--- src/rtl/crc4_encoder.sv ---
// crc4_encoder
//   Builds an 8-bit CRC-4 codeword {data, crc} from a 4-bit nibble. The
//   remainder is computed bit-serially, MSB first, over four cycles using the
//   generator x^4 + POLY (default x^4+x+1). An optional inject_err flag
//   inverts the codeword LSB so the downstream checker's reject path can be
//   exercised.
//
// Ports
//   clk         rising-edge clock
//   rst         synchronous, active-high reset
//   in_valid    in_data is valid
//   in_ready    nibble can be accepted (IDLE only)
//   in_data     nibble to encode
//   inject_err  captured with in_data; flips out_data[0] of that codeword
//   out_valid   out_data holds a codeword
//   out_ready   downstream accepts out_data
//   out_data    codeword {data[3:0], crc[3:0]}
//   busy        block is not IDLE
//   cw_count    codewords delivered, wraps modulo 2^CNT_W
//
// state | meaning
// IDLE  | waiting for a nibble, in_ready high
// SHIFT | one data bit folded into crc per cycle, four cycles
// HOLD  | codeword presented, waiting for out_ready
module crc4_encoder #(
  parameter logic [3:0] POLY  = 4'b0011,
  parameter int         CNT_W = 16
) (
  input  logic             clk,
  input  logic             rst,
  input  logic             in_valid,
  output logic             in_ready,
  input  logic [3:0]       in_data,
  input  logic             inject_err,
  output logic             out_valid,
  input  logic             out_ready,
  output logic [7:0]       out_data,
  output logic             busy,
  output logic [CNT_W-1:0] cw_count
);

  typedef enum logic [1:0] {
    IDLE  = 2'd0,
    SHIFT = 2'd1,
    HOLD  = 2'd2
  } state_t;

  state_t     state, state_nx;
  logic [3:0] data_q;
  logic [3:0] crc_q;
  logic [1:0] cnt_q;
  logic       inject_q;

  logic [1:0] bit_sel;
  logic       d_bit;
  logic       fb;
  logic [3:0] crc_next;

  // MSB-first: cnt 0 selects data[3], cnt 3 selects data[0]
  assign bit_sel  = 2'd3 - cnt_q;
  assign d_bit    = data_q[bit_sel];
  assign fb       = crc_q[3] ^ d_bit;
  assign crc_next = {crc_q[2:0], 1'b0} ^ (fb ? POLY : 4'b0000);

  // state register
  always_ff @(posedge clk) begin
    if (rst) state <= IDLE;
    else     state <= state_nx;
  end

  // next-state logic
  always_comb begin
    state_nx = state;
    case (state)
      IDLE:    if (in_valid)      state_nx = SHIFT;
      SHIFT:   if (cnt_q == 2'd3) state_nx = HOLD;
      HOLD:    if (out_ready)     state_nx = IDLE;
      default:                    state_nx = IDLE;
    endcase
  end

  // state-decoded outputs
  always_comb begin
    in_ready = (state == IDLE);
    busy     = (state != IDLE);
  end

  // datapath
  always_ff @(posedge clk) begin
    if (rst) begin
      data_q    <= 4'h0;
      inject_q  <= 1'b0;
      crc_q     <= 4'h0;
      cnt_q     <= 2'd0;
      out_valid <= 1'b0;
      out_data  <= 8'h00;
      cw_count  <= '0;
    end else begin
      case (state)
        IDLE: begin
          if (in_valid) begin
            data_q   <= in_data;
            inject_q <= inject_err;
            crc_q    <= 4'h0;
            cnt_q    <= 2'd0;
          end
        end
        SHIFT: begin
          crc_q <= crc_next;
          cnt_q <= cnt_q + 2'd1;
          if (cnt_q == 2'd3) begin
            // crc_next already holds the final remainder on this edge
            out_data  <= {data_q, crc_next ^ {3'b000, inject_q}};
            out_valid <= 1'b1;
          end
        end
        HOLD: begin
          if (out_ready) begin
            out_valid <= 1'b0;
            cw_count  <= cw_count + CNT_W'(1);
          end
        end
        default: ;
      endcase
    end
  end

endmodule

--- config.mk ---
export PLATFORM = asap7
export DESIGN_NAME = crc4_encoder
export DESIGN_NICKNAME = d
export VERILOG_FILES = /design/src/rtl/crc4_encoder.sv
export SDC_FILE = /design/constraint.sdc
export NUM_CORES = 1
export LEC_CHECK = 0
export BUFFER_PORTS_ARGS = -buffer_cell BUFx2_ASAP7_75t_R
export CELL_PAD_IN_SITES_DETAIL_PLACEMENT = 1
export CELL_PAD_IN_SITES_GLOBAL_PLACEMENT = 1
export CORE_AREA = 1.2 1.2 8.2 9.7
export CORNER = WC
export CTS_CLUSTER_DIAMETER = 25
export CTS_CLUSTER_SIZE = 16
export DETAILED_ROUTE_END_ITERATION = 7
export DIE_AREA = 0 0 9.4 10.9
export GPL_ROUTABILITY_DRIVEN = 0
export PLACE_DENSITY = 0.85
export SYNTH_ARGS = -nofsm -noshare
export SYNTH_HDL_FRONTEND = slang
export SYNTH_SLANG_ARGS = --single-unit
export TNS_END_PERCENT = 5
--- constraint.sdc ---
# times in ps, capacitances in fF
create_clock -name clk -period 610 [get_ports clk]
set_input_delay 91.5 -clock clk [delete_from_list [all_inputs] [get_ports clk]]
set_output_delay 91.5 -clock clk [all_outputs]
set_load 1 [all_outputs]
==> results of run 1 <==
-- area by class of cell --
cell class              instances  area [um2]
repair buffers                 36       2.639
well taps                      60       1.750
clock inverters                 3      0.2479
fillers                       409       26.42
clock buffers                   5      0.3645
multi-input cells             116       11.93
inverters                      35       1.560
flip-flops and latches         38       11.08
-- cells by family (layout without fill, tap and decap cells) --
family	Yosys count	in the layout	synth area share [%]
XOR/XNOR	5	5	3.231
AO/OA/AOI/OAI	38	38	16.82
flip-flops	38	38	42.34
AND/OR/NAND/NOR	73	73	25.52
buffers and inverters	56	79	12.09
-- critical path: cells and delay by family, from the launching register on --
family	cells	cell delay, ps
and+or+nand+nor	4	322
DFF	1	113
AOI/OAI and AO/OA	1	18
-- cells in the final DEF (no fill, tap or decap), types with 2 or more instances in the layout --
master,instances
AND3x1,14
INVx1,33
XNOR2x2,2
BUFx2,40
OA211x2,14
INVx3,2
AOI211x1,2
XNOR2x1,3
OR3x1,10
INVx2,2
AOI21x1,2
OA21x2,3
OR5x1,3
NOR2x1,5
OAI22x1,2
DFFHQNx1,38
OR4x1,4
AND2x2,8
AND4x1,4
OAI21x1,6
OR2x2,4
NAND2x1,19
AO21x1,7
-- layer usage --
metal | track usage (%) | vias to the layer above
M2 | 11.40 | 938
M5 | 2.848 | 0
M7 | 0 | -
M6 | 0 | 0
M4 | 1.599 | 29
M3 | 11.32 | 63
M1 | - | 724
-- where the power goes --
group	internal [W]	switching (W)	leakage [nW]	total, W
logic	0.00000389	0.00000448	279	0.00000865
registers	0.0000591	0.00000142	97.6	0.0000607
clock network	0.00000870	0.0000212	8.60	0.0000299
-- state kept, by name (all words and copies together), names as in the netlist --
name       count
cw_count      16
out_valid      1
inject_q       1
cnt_q          2
state          2
data_q         4
crc_q          4
out_data       8
-- final timing paths --
check,endpoint,slack [ps],from,cells past startpoint
min,crc_q[0],29,rst,2
max reg2reg,cw_count[10],135,cw_count[2],5
min reg2reg,cw_count[10],85,cw_count[10],1
max,cw_count[10],135,cw_count[2],5
-- metrics by stage --
stage	hold slack, ps	total power (W)	cell area, um2	utilization [%]	setup slack (ps)
finish	29.32	0.00009924	29.57	52.81	135.1
global route	23.41	0.0001019	29.57	52.81	120.0
CTS	27.54	0.00009957	29.57	52.81	133.4
detailed placement	87.16	0.00007183	28.96	51.72	144.1
global placement	85.53	0.00007169	28.96	51.72	151.6
floorplan	80.42	0.00007067	26.17	-	175.7
==> flow_summary.toml, run 1 <==
[outcome]
outcome = "complete, no violations"

[clock_network]
cts_made_buffers = 5
worst_skew_pair.late_latency_ps = 82
cts_hold_buffers = 0
clk_path_buf_depth = 2
ctsResizeCount = 0
cts_post_setup_buffers_inserted = 0
clock_tree_from_tritoncts = "done"
clock_tree.root_cell = "BUFx2"
clkTransAtPathRegs_ps = 61
ctsHtreeMaxLevel = 2
cts_num_sinks = 38

[timing]
max_clock_freq_ghz = 2.106
layout_worst_path_cycle_share_pct = 77.85
report.final.slew_viol_count = 0
worst_pin_slew_ps = 221.0
skew_ps = 8.137
setup_viol = 0
post-route-min-period_ps = 474.9
fin_tns_setup_ps = 0
timing.slew.headroom_pct = 30.94
finalHoldViolCount = 0
grt_setup_unrepaired = "false"

[routing]
topRoutingLayerUsed = "M5"
viasPerCell = 5.986
detailedRoute.firstIterationViolations = 26
first_pass_detailed_route_iteration_total = 2
via_count = 1754
wl_per_cell_um = 1.536
antenna_violating_nets_post_route = 0
post-route-drc-count = 0
detail_route.wirelength.m2_um = 182
m3_length_um = 225
m4_wl_um = 19
routed_wirelength_um = 450

[cells_and_area]
final_cells = 293
antenna_cells = 0
area.growth.synth_to_final_pct = 12.98
num-nets-final = 241
drive_above_1_share_pct = 33.48

[power]
cellLeakagePower_nw = 385.5
p_per_cell_area_mw_per_mm2 = 3356
worst_ir_drop_vdd_v = 0.0007999

[floorplanning]
fp.dieArea_um2 = 102.5
ioPinCount = 36
die_boundary_height_um = 10.90
die_w_um = 9.400
starting_density_pct = 46.74
placementRows = 30
design.core.area_um2 = 55.99

[setup_path]
worst-path-max-fanout = 10
cp.arrival_ps = 536
timing.setup.critical_path_class = "reg -> reg"
timing.critical_path.required_ps = 671
critPathCaptureType = "register"
crit_path_cell_trace = "OR5x1 > OR5x1 > OR2x2 > OR3x1 > AOI21x1"
worst_path_max_stage_delay_ps = 122
cp_common_cell = "OR5x1"
element_type_at_the_critical_path_start = "register"
timing.critical_path.slowest_stage_cell = "OR5x1"

[synth]
syn-mean-instance-area_um2 = 0.1246
primary_flip_flop_cell_chosen_by_synthesis_mapping = "DFFHQNx1"
postSynthCellCount = 210
postSynthNetCount = 219
yosysWarnings = 1
synthesis.area_um2 = 26.17
synth.ff_latch_count = 38
synth.lib_cells_used.distinct = 27
synth.top_cell.area_share_pct = 42.34
synth.area.top_cells = "DFFHQNx1, NAND2x1, OA211x2"
yosys-top-cells-count = "DFFHQNx1, INVx1, BUFx2"
async_reset_ff_share_pct = 0
synth_area_leader = "DFFHQNx1"
yosysMostFrequentCell = "DFFHQNx1"
synth_sequential_area_ratio_pct = 42.34

[grt]
global_route.overflow_total = 0
global_route.usage.total_pct = 5.591
first_global_vias = 1671
grt_first_pass_wirelength_um = 746
grt_max_degree = 22

[placed_design]
placement.io_buffers = 35
dpl.hpwl_um = 344.3
dpl.cell_count = 285

[worst_hold_path]
hold_path_class = "in -> reg"

[job]
drv.max_cap_violation_count = 0
(Power assumes the default switching activity.)
==> run 2: changes to the inputs <==
--- a/config.mk
+++ b/config.mk
@@ -5,17 +5,18 @@
 export SDC_FILE = /design/constraint.sdc
 export NUM_CORES = 1
 export LEC_CHECK = 0
+export ABC_AREA = 1
 export BUFFER_PORTS_ARGS = -buffer_cell BUFx2_ASAP7_75t_R
 export CELL_PAD_IN_SITES_DETAIL_PLACEMENT = 1
 export CELL_PAD_IN_SITES_GLOBAL_PLACEMENT = 1
-export CORE_AREA = 1.2 1.2 8.2 9.7
+export CORE_AREA = 1.2 1.2 9.1 10.8
 export CORNER = WC
 export CTS_CLUSTER_DIAMETER = 25
 export CTS_CLUSTER_SIZE = 16
 export DETAILED_ROUTE_END_ITERATION = 7
-export DIE_AREA = 0 0 9.4 10.9
+export DIE_AREA = 0 0 10.3 12
 export GPL_ROUTABILITY_DRIVEN = 0
-export PLACE_DENSITY = 0.85
+export PLACE_DENSITY = 0.81
 export SYNTH_ARGS = -nofsm -noshare
 export SYNTH_HDL_FRONTEND = slang
 export SYNTH_SLANG_ARGS = --single-unit
==> constraint.sdc (replaced) <==
# times in ps, capacitances in fF
create_clock -name clk -period 440 [get_ports clk]
set_input_delay 66 -clock clk [delete_from_list [all_inputs] [get_ports clk]]
set_output_delay 66 -clock clk [all_outputs]
set_load 1 [all_outputs]
==> run 2 against run 1 <==
Net effect: combinational power rose by 83%; utilization fell by 3.9 points; via count rose by 24%; largest power group unchanged; hold slack got worse by 14 ps; clock power rose by 26%; clock skew rose by 0.21 ps; die area rose by 21%; global-route usage rose by 0.56 points; highest routed layer unchanged; power rose by 38%; area after synthesis rose by 23%; synthesized cell count rose by 25%.
==> flow_summary.toml, run 2 <==
[outcome]
outcome = "complete, no violations"

[clock_network]
clkTransAtPathRegs_ps = 52
clock_tree.root_cell = "BUFx2"
clock_tree_from_tritoncts = "done"
cts_num_sinks = 38
clk_path_buf_depth = 2
ctsHtreeMaxLevel = 2
cts_made_buffers = 5
cts_hold_buffers = 0
worst_skew_pair.late_latency_ps = 79
ctsResizeCount = 0
cts_post_setup_buffers_inserted = 0

[timing]
post-route-min-period_ps = 403.0
max_clock_freq_ghz = 2.481
report.final.slew_viol_count = 0
timing.slew.headroom_pct = 27.76
grt_setup_unrepaired = "false"
finalHoldViolCount = 0
layout_worst_path_cycle_share_pct = 91.60
fin_ws_ps = 36.96
setup_viol = 0
fin_tns_setup_ps = 0
skew_ps = 8.344
worst_pin_slew_ps = 231.2

[synth]
syn-mean-instance-area_um2 = 0.1225
synth.ff_latch_count = 38
async_reset_ff_share_pct = 0
yosysMostFrequentCell = "INVx1"
yosys-top-cells-count = "INVx1, DFFHQNx1, NAND2x1"
postSynthCellCount = 263
synth.lib_cells_used.distinct = 29
primary_flip_flop_cell_chosen_by_synthesis_mapping = "DFFHQNx1"
synth.area.top_cells = "DFFHQNx1, OA21x2, NAND2x1"
synth_area_leader = "DFFHQNx1"
postSynthNetCount = 272
synthesis.area_um2 = 32.22
synth_sequential_area_ratio_pct = 34.39
synth.top_cell.area_share_pct = 34.39
yosysWarnings = 1

[setup_path]
worst-path-max-fanout = 10
timing.setup.critical_path_class = "reg -> reg"
crit_start = "cnt_q[0]"
critPathCaptureType = "register"
regToRegStartpoint = "cnt_q[0]"
timing.critical_path.required_ps = 495
element_type_at_the_critical_path_start = "register"
cp.arrival_ps = 458

[cells_and_area]
num-nets-final = 307
antenna_cells = 0
final_cell_mix = "BUFx2, INVx1, DFFHQNx1"
area.growth.synth_to_final_pct = 12.31
largest_reg_flops = 16
drive_above_1_share_pct = 33.00
max_flop_register = "cw_count"
largestRegisters = "cw_count (16), out_data (8)"
layout_commonest_cell = "BUFx2"
final.fill_count = 515

[floorplanning]
starting_density_pct = 43.55
fp.dieArea_um2 = 123.6
placementRows = 35
die_w_um = 10.30
die_boundary_height_um = 12
design.core.area_um2 = 73.99
ioPinCount = 36

[power]
clkPwrFrac_pct = 27.4
cellLeakagePower_nw = 464.2
cellInternalPower_w = 0.0001011
power.switching_w = 0.00003579
p_per_cell_area_mw_per_mm2 = 3797
worst_ir_drop_vdd_v = 0.001145
p_seq_share_pct = 61.1
power_switching_share_pct = 26.05
combPwrFrac_pct = 11.5

[routing]
post-route-drc-count = 0
detailedRoute.firstIterationViolations = 39
viasPerCell = 5.910
wl_per_cell_um = 1.659
via_count = 2169
routed_wirelength_um = 609
antenna_violating_nets_post_route = 0
first_pass_detailed_route_iteration_total = 4

[placed_design]
pre_cts_worst_setup_slack_ps = 46.45
placement.io_buffers = 35
dpl.hpwl_um = 481.3

[worst_hold_path]
hp-start = "in_data[3]"
hold_path_class = "in -> reg"

[grt]
grt_first_pass_wirelength_um = 1010
first_global_vias = 2183
global_route.overflow_total = 0
global_route.usage.total_pct = 6.155
global_route.usage.m2_pct = 12.23
grt_use_m4_pct = 1.817
globalRoute.busiestLayer = "M3"
groute.layer.m3.usage_pct = 13.56
grt_max_degree = 22

[job]
drv.max_cap_violation_count = 0
run 2: cell count changes in the layout (fill, tap and decap cells not counted), sizes merged, moves of 5 or more:
cell,previous run,this run
AOI21,2,20
OA211,14,1
OR3,10,2
NOR2,5,31
OAI21,6,16
INV,38,46
XNOR2,5,0
OA21,3,26
NAND2,19,29
run 2: stage by stage:
stage               hold slack (ps)  area, um2  power [W]  cells  utilization (%)
finish                        15.80      36.19  0.0001374    367            48.91
floorplan                     83.14      32.22  0.0001009    263                -
global route                  8.380      36.19  0.0001415    367            48.91
global placement              99.38      35.71  0.0001032    361            48.26
CTS                           13.72      36.19  0.0001383    367            48.91
detailed placement            99.22      35.71  0.0001033    361            48.26
run 2: cell type report:
cell class                 instances  area, um2  share of cell area, %
clock buffer                       6     0.4811                  1.330
inverter                          46      2.216                  6.124
multi-input combinational        169      17.60                  48.63
sequential                        38      11.08                  30.62
tap                               70      2.041                  5.641
timing repair buffer              38      2.770                  7.655
run 2: kinds of logic after synthesis:
family	count (synthesis)	synth area share, %
compound gates	74	25.70
xor+xnor	2	1.086
flops	38	34.39
simple gates	93	27.83
buf+inv	56	11.00
run 2: power groups by stage:
stage | Clock (W) | Combinational [W] | Sequential [W]
floorplan | 0 | 0.0000140 | 0.0000868
global placement | 0 | 0.0000157 | 0.0000874
detailed placement | 0 | 0.0000158 | 0.0000875
CTS | 0.0000385 | 0.0000159 | 0.0000840
global route | 0.0000407 | 0.0000167 | 0.0000841
finish | 0.0000377 | 0.0000158 | 0.0000840
run 2: path summary, 6_finish.rpt:
kind	end	slack (ps)	cells after the start
worst max register to register	out_data[0]	37	5
worst min-delay path	data_q[3]	16	2
worst min register to register	out_data[3]	92	2
worst max-delay path	out_data[0]	37	5
run 2: critical path, cell delays in order, from the launching register on:
cell,delay [ps]
DFFHQNx1,135
INVx4,36
AND3x1,102
INVx5,41
AO21x1,45
AOI21x1,19
run 2: per-layer routing:
metal,routed length [um],vias to the layer above
M5,21,0
M1,-,904
M7,0,-
M4,29,25
M2,238,1174
M6,0,0
M3,320,66
